--- src/rtl/posit_pkg.sv ---
`default_nettype none
// ============================================================================
// Module      : posit_pkg
// Description : Shared widths, special encodings and handshake state enum for
//               the posit decoder / encoder pair.
// Revision    : 1.0 - initial release
// ============================================================================
package posit_pkg;

    localparam int N   = 32;
    localparam int ES  = 3;
    localparam int K_W = 6;

    localparam logic [31:0] MAXPOS  = 32'h7FFF_FFFF;
    localparam logic [31:0] MINPOS  = 32'h0000_0001;
    localparam logic [31:0] NAR_PAT = 32'h8000_0000;

    typedef enum logic [1:0] {
        IDLE   = 2'd0,
        REGIME = 2'd1,
        ROUND  = 2'd2,
        DONE   = 2'd3
    } state_t;

endpackage
`default_nettype wire

--- src/rtl/posit_round_rne.sv ---
`default_nettype none
// ============================================================================
// Module      : posit_round_rne
// Description : Round-to-nearest-even of the regime-shifted 64-bit body down
//               to a 31-bit payload, clamped at maxpos on overflow.
// Revision    : 1.0 - initial release
// ============================================================================
module posit_round_rne (
    input  logic [63:0] i_body,
    output logic [30:0] o_payload
);

    logic [30:0] w_trunc;
    logic        w_guard;
    logic        w_sticky;
    logic        w_inc;
    logic [31:0] w_sum;

    assign w_trunc  = i_body[63:33];
    assign w_guard  = i_body[32];
    assign w_sticky = |i_body[31:0];
    assign w_inc    = w_guard & (w_trunc[0] | w_sticky);
    assign w_sum    = {1'b0, w_trunc} + {31'b0, w_inc};

    // A carry out of bit 30 would spill into the sign position; pin to maxpos.
    assign o_payload = w_sum[31] ? 31'h7FFF_FFFF : w_sum[30:0];

endmodule
`default_nettype wire

--- src/rtl/posit_encoder.sv ---
`default_nettype none
// ============================================================================
// Module      : posit_encoder
// Description : Packs sign/k/exponent/mantissa fields into a 32-bit es=3 posit,
//               inserting regime bits serially and rounding to nearest-even.
// Revision    : 1.0 - initial release
// ============================================================================
module posit_encoder
    import posit_pkg::*;
(
    input  logic             clk,
    input  logic             rst,
    input  logic             start,
    input  logic             received,
    input  logic             sign,
    input  logic [K_W-1:0]   k,
    input  logic [ES-1:0]    exp_value,
    input  logic [31:0]      mantissa,
    input  logic             ZERO,
    input  logic             NAR,
    output logic [N-1:0]     posit_out,
    output logic             done,
    output logic             busy
);

    state_t      r_state;
    logic [63:0] r_body;
    logic [4:0]  r_cnt;
    logic        r_sign;
    logic        r_run;
    logic        r_first;
    logic [N-1:0] r_out;
    logic        r_done;
    logic        r_busy;

    logic        w_sat_hi;
    logic        w_sat_lo;
    logic [4:0]  w_len;
    logic        w_rbit;
    logic [30:0] w_payload;
    logic        w_unused_hidden;

    assign w_unused_hidden = mantissa[31];

    // Saturation ranges of a 6-bit k: {30,31} and {-32,-31}.
    assign w_sat_hi = ~k[K_W-1] & (&k[K_W-2:1]);
    assign w_sat_lo =  k[K_W-1] & ~(|k[K_W-2:1]);

    // k>=0: k+2 ; k<0: -k+1 = ~k+2. Non-saturated values fit in 5 bits.
    assign w_len = (k[K_W-1] ? ~k[4:0] : k[4:0]) + 5'd2;

    // Shifting right places the first inserted bit lowest, so the terminator
    // goes in first and the run bits follow it.
    assign w_rbit = r_first ? ~r_run : r_run;

    posit_round_rne u_round (
        .i_body    (r_body),
        .o_payload (w_payload)
    );

    always_ff @(posedge clk or posedge rst) begin
        if (rst) begin
            r_state <= IDLE;
            r_body  <= '0;
            r_cnt   <= '0;
            r_sign  <= 1'b0;
            r_run   <= 1'b0;
            r_first <= 1'b0;
            r_out   <= '0;
            r_done  <= 1'b0;
            r_busy  <= 1'b0;
        end else begin
            case (r_state)
                IDLE: begin
                    if (start) begin
                        r_sign <= sign;
                        r_busy <= 1'b1;
                        if (NAR) begin
                            r_out   <= NAR_PAT;
                            r_done  <= 1'b1;
                            r_state <= DONE;
                        end else if (ZERO) begin
                            r_out   <= '0;
                            r_done  <= 1'b1;
                            r_state <= DONE;
                        end else if (w_sat_hi) begin
                            r_out   <= sign ? (32'd0 - MAXPOS) : MAXPOS;
                            r_done  <= 1'b1;
                            r_state <= DONE;
                        end else if (w_sat_lo) begin
                            r_out   <= sign ? (32'd0 - MINPOS) : MINPOS;
                            r_done  <= 1'b1;
                            r_state <= DONE;
                        end else begin
                            r_body  <= {exp_value, mantissa[30:0], 30'b0};
                            r_cnt   <= w_len;
                            r_run   <= ~k[K_W-1];
                            r_first <= 1'b1;
                            r_state <= REGIME;
                        end
                    end
                end
                REGIME: begin
                    r_body  <= {w_rbit, r_body[63:1]};
                    r_first <= 1'b0;
                    r_cnt   <= r_cnt - 5'd1;
                    if (r_cnt == 5'd1) begin
                        r_state <= ROUND;
                    end
                end
                ROUND: begin
                    r_out   <= r_sign ? (32'd0 - {1'b0, w_payload})
                                      : {1'b0, w_payload};
                    r_done  <= 1'b1;
                    r_state <= DONE;
                end
                DONE: begin
                    if (received) begin
                        r_done  <= 1'b0;
                        r_busy  <= 1'b0;
                        r_state <= IDLE;
                    end
                end
                default: r_state <= IDLE;
            endcase
        end
    end

    assign posit_out = r_out;
    assign done      = r_done;
    assign busy      = r_busy;

endmodule
`default_nettype wire

--- config.mk ---
export PLATFORM = asap7
export DESIGN_NAME = posit_encoder
export DESIGN_NICKNAME = d
export VERILOG_FILES = /design/src/rtl/posit_pkg.sv /design/src/rtl/posit_round_rne.sv /design/src/rtl/posit_encoder.sv
export SDC_FILE = /design/constraint.sdc
export NUM_CORES = 1
export LEC_CHECK = 0
export BUFFER_PORTS_ARGS = -buffer_cell BUFx2_ASAP7_75t_R
export CAP_MARGIN = 10
export CORE_MARGIN = 1.2
export CORE_UTILIZATION = 47
export CORNER = BC
export DETAILED_ROUTE_END_ITERATION = 10
export PLACE_DENSITY = 0.68
export SYNTH_ARGS = -nofsm -noshare
export SYNTH_HDL_FRONTEND = slang
export SYNTH_SLANG_ARGS = --single-unit
--- constraint.sdc ---
# times in ps, capacitances in fF
create_clock -name clk -period 420 [get_ports clk]
set_input_delay 0 -clock clk [delete_from_list [all_inputs] [get_ports clk]]
set_output_delay 0 -clock clk [all_outputs]
set_load 5 [all_outputs]
Yosys cells after proc, flatten, opt, wreduce, memory -nomap -nowiden. Index checks and enable logic that the tools add are counted.

Equality and inequality tests: 12. $add $sub $neg: 4. Reduce and logical (&&, ||, !) cells: 15. Bitwise logic cells: 12. Muxes and demuxes: 47.

Operator list (count): $mux W64 (5); $mux W32 (8); $pmux W64 S2 (1); $pmux W32 S2 (1); $add A31 B1 Y32 (1); $reduce_or A32 Y1 (1); $sub A1 B31 Y32 const A (1); $mux W31 (1); $mux W5 (6); $mux W2 (7); $ne A2 B2 Y1 const B (7); $mux W1 (13); $reduce_and A6 Y1 (2); $pmux W5 S2 (1); $reduce_and A3 Y1 (3); $pmux W2 S4 (1); $reduce_and A4 Y1 (2); $not A1 Y1 (7); $reduce_bool A2 Y1 (3); $add A5 B2 Y5 const B (1); $eq A5 B1 Y1 const B (1); $ne A5 B5 Y1 const B (1); $not A5 Y5 (1); $sub A5 B1 Y5 const B (1); 10 further kinds (14).

Flip-flop bits (word level): 108. Output and inout port bits: 34. Word-level logic and storage cells: 99. Input bits: 48.

Longest topological paths before layout. Gate-level depths: netlist of the first run.

Depth in word-level cells: 9. Mapped depth: 13. Depth with buffers taken out: 9.

By module. From an unflattened synthesis of the first run, not the netlist that was laid out.

Cell total of the unflattened synthesis: 735. Area, all modules: 105.720 um^2.

By module, submodules not included: posit_encoder (times used 1, area each 91.315 um^2, cells an instance 614, seq. area each 40.941 um^2); posit_round_rne (times used 1, area each 14.405 um^2, cells an instance 121, seq. area each 0.000 um^2).

Worst setup path before layout of the first run. Ideal clock, no wire load.

Kind: reg-to-reg. From: register r_body[38]. To: register r_out[29], in the netlist posit_out[29]. Library setup time: 15.4 ps. Path slack: 77.8 ps. Arrival: 326.8 ps. Cell stages (with the launch flop): 12. Clock period less this slack: 342.2 ps. Required time: 404.6 ps. Buffers on the path: 2. Cell sequence: DFFASRHQNx1 -> OR3x1 -> BUFx6f -> OR3x1 -> BUFx2 -> XNOR2x2 -> AND5x1 -> AND5x1 -> NOR2x1 -> OR4x1 -> AND3x1 -> AOI22x1.

Longest elaborated chain between the ends: 5.

RTL lines: from (decl) (line posit_encoder.sv:27) `logic [63:0] r_body;`; from (signal assigned) (line posit_encoder.sv:95) `r_body <= {exp_value, mantissa[30:0], 30'b0};`; from (signal assigned) (line posit_encoder.sv:104) `r_body <= {w_rbit, r_body[63:1]};`; $add A31 B1 Y32 * (line posit_round_rne.sv:23) `assign w_sum = {1'b0, w_trunc} + {31'b0, w_inc};`; $mux W31 * (line posit_round_rne.sv:26) `assign o_payload = w_sum[31] ? 31'h7FFF_FFFF : w_sum[30:0];`; $sub A1 B31 Y32 (line posit_encoder.sv:112) `r_out <= r_sign ? (32'd0 - {1'b0, w_payload})`; $mux W32 * (line posit_encoder.sv:112); $pmux W32 S2 * (line posit_encoder.sv:73) `case (r_state)`; to (signal assigned) (line posit_encoder.sv:87) `r_out <= sign ? (32'd0 - MAXPOS) : MAXPOS;`; to (signal assigned) (line posit_encoder.sv:91) `r_out <= sign ? (32'd0 - MINPOS) : MINPOS;`; to (signal assigned) (line posit_encoder.sv:112); to (decl) (line posit_encoder.sv:32) `logic [N-1:0] r_out;`.

Every way passes the cells marked *; elsewhere a longest branch is shown, timed or not. A chain may end at the register's enable or synchronous reset.

Worst setup path after layout of the first run.
From: register r_body[35]. To: register r_out[29], in the netlist posit_out[29].

The elaborated chain is that of the path after synthesis.

==> results.toml, run 1 <==
[sta]
period_needed_ps = 383.7
period_share_pct = 91.37
worstMarginPinSlew_ps = 250.7
rsz0062_at_grt = "no"
setup_violations = 0
setup_tns_ps = 0
fin_worst_skew_ps = 5.564
setup_slack_ps = 36.26
holdWs_ps = -12.10
hold_viol_final = 3
maxSlewViolCount = 0
max_freq_mhz = 2606
max_slew_margin_pct = 21.67

[power_and_ir_drop]
p_comb_share_pct = 60.5
p_seq_share_pct = 31.0
pwr-share-clk_pct = 8.5
switching_share_pct = 44.10
vdd_ir_drop_max_v = 0.006454
p_int_w = 0.001522
p_per_area_nw_per_um2 = 20800
total_power_w = 0.002723
p_leak_nw = 70.35
p_switching_w = 0.001201

[cells_and_area]
final_nets = 1098
layout_common_cells = "205 x BUFx2, 108 x DFFASRHQNx1, 108 x TIEHIx1, 65 x OAI21x1, 58 x INVx1"
num_antenna_cells = 0
area.growth.synth_to_final_pct = 20.41
drive_gt1_share_pct = 39.72
final_cell_area_um2 = 130.9
postLayoutCoreUtil_pct = 58.31
fillers = 1254
final_common_cell = "BUFx2"

[critical_path]
cp.arrival_ps = 422
critPathBufInv = 0
r2r-start = "r_body[35]"
critPathKind = "reg -> reg"
reg2reg_depth = 9
reg2reg_slack_ps = 36
timing.rr.end = "posit_out[29]"
start_kind = "flip-flop"
required_ps = 459
cp_slowest_stage_delay_ps = 58
cp_cell_sequence = "OR5x1 -> OR3x1 -> OR3x1 -> AO221x1 -> OR4x1 -> OR5x1 -> OR4x1 -> AND3x1 -> AOI22x1"
end_kind = "flip-flop"
cpMaxStageDelayCell = "DFFASRHQNx1"
cp_max_fo = 13
cp_top_family = "simple AND/OR/NAND/NOR gates"

[flow_run]
maxCapViolations = 0

[grt]
grt_usage_pct = 8.509
grt_max_degree = 63
grt_overflow = 0
grt_pass1_wl_um = 3526
grt_pass1_vias = 7543

[status]
status = "finished with violations"
violations = "hold timing"

[logic_synthesis]
yosysUniqueCellTypes = 38
synthCells = 773
synth-warning-count = 1
synthFlopType = "DFFASRHQNx1"
yosys-top-cells-area = "DFFASRHQNx1 38%, OAI21x1 7.0%, XNOR2x2 5.9%"
ys_seq_area_share_pct = 37.65
synth_area_per_cell_um2 = 0.1407
yosys_register_bits = 108
synth_area_um2 = 108.7
synthArstFlopShare_pct = 100.0
yosys.area.top_type = "DFFASRHQNx1"
synth_top_area_share_pct = 37.65

[routing]
drc = 0
num_vias = 8173
vias_per_cell = 7.015
initialDrtViolationCount = 200
drt-total-wl_um = 2135
drtAntennaViolNets = 0
wire_per_inst_um = 1.833
dr.pass1.iters = 4

[worst_hold_path]
hp-class = "in -> async"

[clock_network]
cts_tree = "done"
cts_resized = 0
cts_buffer_depth = 2
cts_root_buffer = "BUFx4"
clk_latency_ps = 53
cts-htree-levels = 3
postCtsSetupBuffers = 0
clkSinkCount = 108
clk_pin_slew_worst_paths_ps = 26
numCtsBuffers = 9
cts_hold_buffers = 125

[floorplanning]
die_y_um = 17.61
rows = 55
ios = 82
start_util_pct = 48.43
dieArea_um2 = 310.1
coreArea_um2 = 224.5
die_width_um = 17.61

[place]
dp_hpwl_um = 1558
place_area_um2 = 119.2
pre_cts_ws_ps = 40.86
place_congestion = 0.5722
port_buffers = 80
-- power groups by stage --
stage | logic [W] | clock network [W] | registers [W]
floorplan | 0.00151 | 0 | 0.000791
global placement | 0.00161 | 0 | 0.000854
detailed placement | 0.00162 | 0 | 0.000856
CTS | 0.00165 | 0.000235 | 0.000844
global route | 0.00172 | 0.000244 | 0.000860
finish | 0.00165 | 0.000231 | 0.000845
-- sequential cells by signal, indices dropped and copies added (netlist names) --
register	cells
r_cnt	5
r_first	1
r_sign	1
r_body	64
busy	1
posit_out	32
r_run	1
done	1
r_state	2
-- worst max-delay path by stage --
| stage | start | end | slack [ps] | depth (start not counted) |
|---|---|---|---|---|
| 6_report | r_body[35] | posit_out[29] | 36 | 9 |
| 2_1_floorplan | r_body[38] | posit_out[29] | 78 | 11 |
| 5_1_grt | r_body[35] | posit_out[29] | 25 | 9 |
| 4_1_cts | r_body[35] | posit_out[29] | 37 | 9 |
| 3_5_place_dp | r_body[35] | posit_out[29] | 41 | 9 |
| 3_3_place_gp | r_body[35] | posit_out[29] | 43 | 9 |
-- final cells by class --
type	count	area [µm²]	area share (%)
clock buffers	10	1.094	0.8352
clock inverters	6	1.560	1.192
inverters	59	2.595	1.982
multi-input cells	543	60.40	46.14
flip-flops and latches	108	40.94	31.27
well taps	110	3.208	2.450
tie cells	108	4.724	3.608
repair buffers	221	16.40	12.53
-- metal layers --
layer / GRT usage, % / vias to the layer above / routed length, µm
M7: 0 / - / 0
M6: 0 / 0 / 0
M5: 2.100 / 0 / 62
M4: 2.014 / 57 / 165
M3: 17.25 / 377 / 1055
M2: 20.16 / 4549 / 852
M1: - / 3190 / -
-- cells by family after synthesis --
logic type               share of synthesized area [%]
buffers and inverters                            6.811
XOR/XNOR                                         7.683
other                                          0.04023
AND/OR/NAND/NOR                                  21.02
AO/OA/AOI/OAI                                    26.67
flip-flops                                       37.65
adder cells (fa/ha/maj)                         0.1207
-- synthesized netlist by cell type (2+ instances only) --
| cell | n |
|---|---|
| DFFASRHQNx1 | 108 |
| OAI21x1 | 65 |
| INVx1 | 59 |
| NAND2x1 | 56 |
| OR3x1 | 56 |
| BUFx2 | 55 |
| AOI21x1 | 44 |
| OA211x2 | 40 |
| XNOR2x2 | 40 |
| OA21x2 | 37 |
| AO21x1 | 33 |
| AND2x2 | 27 |
| OR4x1 | 24 |
| AND3x1 | 18 |
| AND4x1 | 15 |
| AND5x1 | 14 |
| OR2x2 | 13 |
| XOR2x2 | 11 |
| NOR2x1 | 10 |
| AOI221x1 | 9 |
| OR5x1 | 5 |
| AO31x2 | 4 |
| AOI22x1 | 4 |
| AO221x1 | 3 |
| BUFx3 | 3 |
| BUFx6f | 3 |
| NAND3x1 | 3 |
| NOR3x1 | 2 |
| OA22x2 | 2 |
| OA31x2 | 2 |
-- metrics by stage --
| step | instances | hold WS, ps |
|---|---|---|
| 3_5_place_dp | 1024 | 29.33 |
| 2_1_floorplan | 880 | 17.41 |
| 5_1_grt | 1165 | 0.6447 |
| 6_report | 1165 | -12.10 |
| 3_3_place_gp | 1024 | 28.84 |
| 4_1_cts | 1165 | 0.1964 |
-- worst reg2reg max path, delay by kind of cell, from the launching register on --
family,cells,stage delay (ps)
simple gates,7,275
flops,1,58
compound gates,2,38
Power figures use the tool's default switching activity.
==> run 2: changes to the inputs <==
- CORE_UTILIZATION: 47 -> 45
- PLACE_DENSITY: 0.68 -> 0.65
- clock period: 420 -> 465 ps (I/O delays scaled with it)
==> results.toml, run 2 (synthesized netlist as in run 1, its figures left out) <==
[routing]
vias_per_cell = 6.953
wire_per_inst_um = 1.819
drtAntennaViolNets = 0
drt-total-wl_um = 2117
num_vias = 8093
drc = 0
dr.pass1.iters = 4
initialDrtViolationCount = 176

[critical_path]
cp_common_cell = "AND5x1"
required_ps = 503
cp.arrival_ps = 448
cp_max_fo = 13
critPathKind = "reg -> reg"
critPathBufInv = 0
reg2reg_depth = 9
end_kind = "flip-flop"
r2r-start = "r_body[33]"
reg2reg_slack_ps = 55
cp_top_family = "simple AND/OR/NAND/NOR gates"
cp_cell_sequence = "OR5x1 -> OR3x1 -> XNOR2x2 -> AND5x1 -> AND5x1 -> NOR2x1 -> OR4x1 -> AND3x1 -> AOI22x1"
timing.rr.end = "posit_out[29]"
cp_slowest_stage_delay_ps = 64
cpMaxStageDelayCell = "OR5x1"
start_kind = "flip-flop"

[flow_run]
maxCapViolations = 0

[place]
place_area_um2 = 118.8
dp.cells = 1021
port_buffers = 80
dp_hpwl_um = 1514
place_congestion = 0.5647

[worst_hold_path]
hold_end = "r_body[56]"
hp-class = "in -> reg"
holdPathStages = 6
hp-start = "mantissa[26]"

[clock_network]
numCtsBuffers = 9
cts-htree-levels = 3
cts_buffer_depth = 2
clk_pin_slew_worst_paths_ps = 25
cts_resized = 0
clk_latency_ps = 54
cts_tree = "done"
cts_root_buffer = "BUFx4"
clkSinkCount = 108
postCtsSetupBuffers = 0

[sta]
holdWs_ps = 0.03108
period_share_pct = 88.15
fin_worst_skew_ps = 5.770
setup_violations = 0
setup_tns_ps = 0
maxSlewViolCount = 0
max_slew_margin_pct = 18.82
period_needed_ps = 409.9
rsz0062_at_grt = "no"
max_freq_mhz = 2440
hold_viol_final = 0
worstMarginPinSlew_ps = 259.8

[grt]
grt_usage_pct = 8.010
grt_pass1_wl_um = 3483
grt_pass1_vias = 7287
grt_overflow = 0
grt_max_degree = 109

[power_and_ir_drop]
p_leak_nw = 69.82
vdd_ir_drop_max_v = 0.005221
p_per_area_nw_per_um2 = 18860

[cells_and_area]
final_common_cell = "BUFx2"
largest_reg_flops = 64
final_cell_area_um2 = 130.4
final_nets = 1093
drive_gt1_share_pct = 39.43
largest_register = "r_body"
layout_common_cells = "207 x BUFx2, 108 x DFFASRHQNx1, 108 x TIEHIx1, 65 x OAI21x1, 58 x INVx1"
fillers = 1320
num_antenna_cells = 0
area.growth.synth_to_final_pct = 19.95
stdcell_count = 1164

[floorplanning]
dieArea_um2 = 322.0
coreArea_um2 = 238.5
start_util_pct = 45.59
die_y_um = 17.94
rows = 57
die_width_um = 17.94
ios = 82

[status]
status = "complete, no violations"
run 2: final cells by class:
class,count,area [µm²],area share (%)
tie,108,4.724,3.622
sequential,108,40.94,31.39
clock inverter,6,1.298,0.9949
tap,114,3.324,2.549
timing repair buffer,216,16.05,12.31
clock buffer,10,1.094,0.8384
inverter,59,2.595,1.990
multi-input combinational,543,60.40,46.31
run 2: metal layers:
| metal | track usage, % | up-vias | wire length (µm) |
|---|---|---|---|
| M7 | 0 | - | 0 |
| M6 | 0 | 0 | 0 |
| M5 | 1.729 | 0 | 55 |
| M4 | 1.669 | 60 | 129 |
| M3 | 15.41 | 357 | 1030 |
| M2 | 20.44 | 4495 | 901 |
| M1 | - | 3181 | - |
run 2: how the worst max path moves through the flow:
stage               slack, ps        from  cells after the start            end
finish                     55  r_body[33]                      9  posit_out[29]
global route               45  r_body[33]                      9  posit_out[29]
CTS                        59  r_body[33]                      9  posit_out[29]
detailed placement         62  r_body[33]                      9  posit_out[29]
global placement           64  r_body[33]                      9  posit_out[29]
floorplan                 123  r_body[38]                     11  posit_out[29]
run 2: power by group:
part	switching [W]	leakage (nW)	internal, W
Combinational	0.000740	55.8	0.000732
Clock	0.000134	1.43	0.0000700
Sequential	0.000206	12.5	0.000577
Total	0.00108	69.8	0.00138
run 2: through the flow:
stage / setup slack [ps] / util [%] / total power, W
2_1_floorplan: 122.8 / - / 0.002082
3_3_place_gp: 64.17 / 49.80 / 0.002231
3_5_place_dp: 61.97 / 49.80 / 0.002239
4_1_cts: 58.93 / 54.62 / 0.002462
5_1_grt: 45.46 / 54.69 / 0.002552
6_report: 55.08 / 54.69 / 0.002459
run 2: tightest hold or removal path, stage by stage:
cell	delay, ps
BUFx2	10
BUFx2	12
BUFx2	13
NAND2x1	8
OA211x2	17
AOI21x1	5
run 2: what timing repair did:
action                     4_1_cts  5_1_grt
hold buffers                   125        2
hold endpoints to repair       155        5
setup endpoints to repair        0        0
==> run 3: changes to the inputs <==
- clock period: 465 -> 420 ps (I/O delays scaled with it)
==> results.toml, run 3 (synthesized netlist as in run 1, its figures left out) <==
[routing]
num_vias = 8224
wl_m2_um = 905
wire_per_inst_um = 1.853
vias_per_cell = 6.999
initialDrtViolationCount = 252
drtAntennaViolNets = 0
top_layer = "M5"
drc = 0
drt-total-wl_um = 2177
wl_m4_um = 155
route.m3.wl_um = 1051
dr.pass1.iters = 4

[place]
place_congestion = 0.5748
port_buffers = 80
dp_hpwl_um = 1569

[critical_path]
cp_num_cells = 9
start_kind = "flip-flop"
cp_slowest_stage_delay_ps = 60
reg2reg_slack_ps = 35
cpMaxStageDelayCell = "DFFASRHQNx1"
critPathKind = "reg -> reg"
required_ps = 459
critPathBufInv = 0
reg2reg_depth = 9
cp.arrival_ps = 425
end_kind = "flip-flop"
cp_cell_sequence = "OR5x1 -> OR4x1 -> OR3x1 -> OA211x2 -> AND5x1 -> NOR2x1 -> XNOR2x2 -> OAI21x1 -> OA21x2"
cp_max_fo = 13
cp_top_family = "simple AND/OR/NAND/NOR gates"

[sta]
max_slew_margin_pct = 37.88
maxSlewViolCount = 0
period_share_pct = 91.74
setup_tns_ps = 0
fin_worst_skew_ps = 6.667
setup_violations = 0
period_needed_ps = 385.3
rsz0062_at_grt = "no"
max_freq_mhz = 2595
hold_viol_final = 0
worstMarginPinSlew_ps = 198.8

[clock_network]
clk_latency_ps = 54
cts_buffer_depth = 2
cts-htree-levels = 3
clkSinkCount = 108
cts_root_buffer = "BUFx4"
cts_tree = "done"
clk_pin_slew_worst_paths_ps = 28
numCtsBuffers = 9

[grt]
grt_overflow = 0
grt_usage_pct = 8.311
grt_pass1_vias = 7407
grt_pass1_wl_um = 3584
grt_max_degree = 71

[cells_and_area]
largest_reg_flops = 64
area.growth.synth_to_final_pct = 21.08
postLayoutCoreUtil_pct = 55.20
layout_common_cells = "210 x BUFx2, 108 x DFFASRHQNx1, 108 x TIEHIx1, 65 x OAI21x1, 58 x INVx1"
num_antenna_cells = 0
fillers = 1313
largest_register = "r_body"
final_common_cell = "BUFx2"
final_nets = 1104
drive_gt1_share_pct = 40.06

[floorplanning]
die_y_um = 17.94
dieArea_um2 = 322.0
start_util_pct = 45.59
rows = 57
die_width_um = 17.94
coreArea_um2 = 238.5
ios = 82

[power_and_ir_drop]
p_leak_nw = 70.82
p_seq_share_pct = 30.6
p_comb_share_pct = 60.8
switching_share_pct = 44.18
p_per_area_nw_per_um2 = 20800
pwr-share-clk_pct = 8.6
p_switching_w = 0.001210
total_power_w = 0.002739
p_int_w = 0.001529
vdd_ir_drop_max_v = 0.006059

[flow_run]
maxCapViolations = 0

[status]
status = "complete, no violations"

[worst_hold_path]
holdPathStages = 4
hp-class = "in -> reg"
[run 3: power by group through the flow]
stage | clock, W | combinational, W | sequential [W]
floorplan | 0 | 0.00151 | 0.000791
global placement | 0 | 0.00163 | 0.000847
detailed placement | 0 | 0.00164 | 0.000850
CTS | 0.000238 | 0.00167 | 0.000837
global route | 0.000249 | 0.00174 | 0.000853
finish | 0.000235 | 0.00167 | 0.000838
[run 3: tightest hold or removal path, stage by stage]
cell and delay, ps:
BUFx2 11, XOR2x2 16, OR3x1 11, OA211x2 16
[run 3: worst paths after layout]
path / startpoint / to
worst max-delay path: r_body[34] / posit_out[13]
worst min-delay path: k[0] / r_cnt[0]
worst max register to register: r_body[34] / posit_out[13]
worst min register to register: r_body[13] / r_body[12]
max in group asynchronous: rst / r_body[36]
min in group asynchronous: rst / posit_out[29]
[run 3: final cells by class]
cell class                      instances  area (µm²)  area share [%]
Timing Repair Buffer                  227       16.91           12.85
Multi-Input combinational cell        543       60.40           45.88
Clock inverter                          7       1.837           1.395
Tap cell                              114       3.324           2.525
Tie cell                              108       4.724           3.588
Clock buffer                            9      0.9185          0.6977
Inverter                               59       2.595           1.971
Sequential cell                       108       40.94           31.10
[run 3: metal layers]
metal / up-vias / track usage [%]
M7: - / 0
M6: 0 / 0
M5: 0 / 2.255
M4: 59 / 1.548
M3: 393 / 15.83
M2: 4571 / 21.14
M1: 3201 / -
[run 3: what timing repair did]
action                                 4_1_cts  5_1_grt
gates resized for setup                      0        0
hold buffers                               130        0
endpoints found under the hold margin       85        0
setup endpoints to repair                    0        0
setup buffers                                0        0
[run 3: metrics by stage]
stage,hold slack (ps),area (µm²),worst slack (ps),instances
2_1_floorplan,17.41,113.4,77.82,880
3_5_place_dp,26.25,119.4,43.56,1029
6_report,2.439,131.7,34.71,1175
3_3_place_gp,27.91,119.4,47.14,1029
5_1_grt,0.2476,131.7,23.00,1175
4_1_cts,0.3662,131.7,37.07,1175
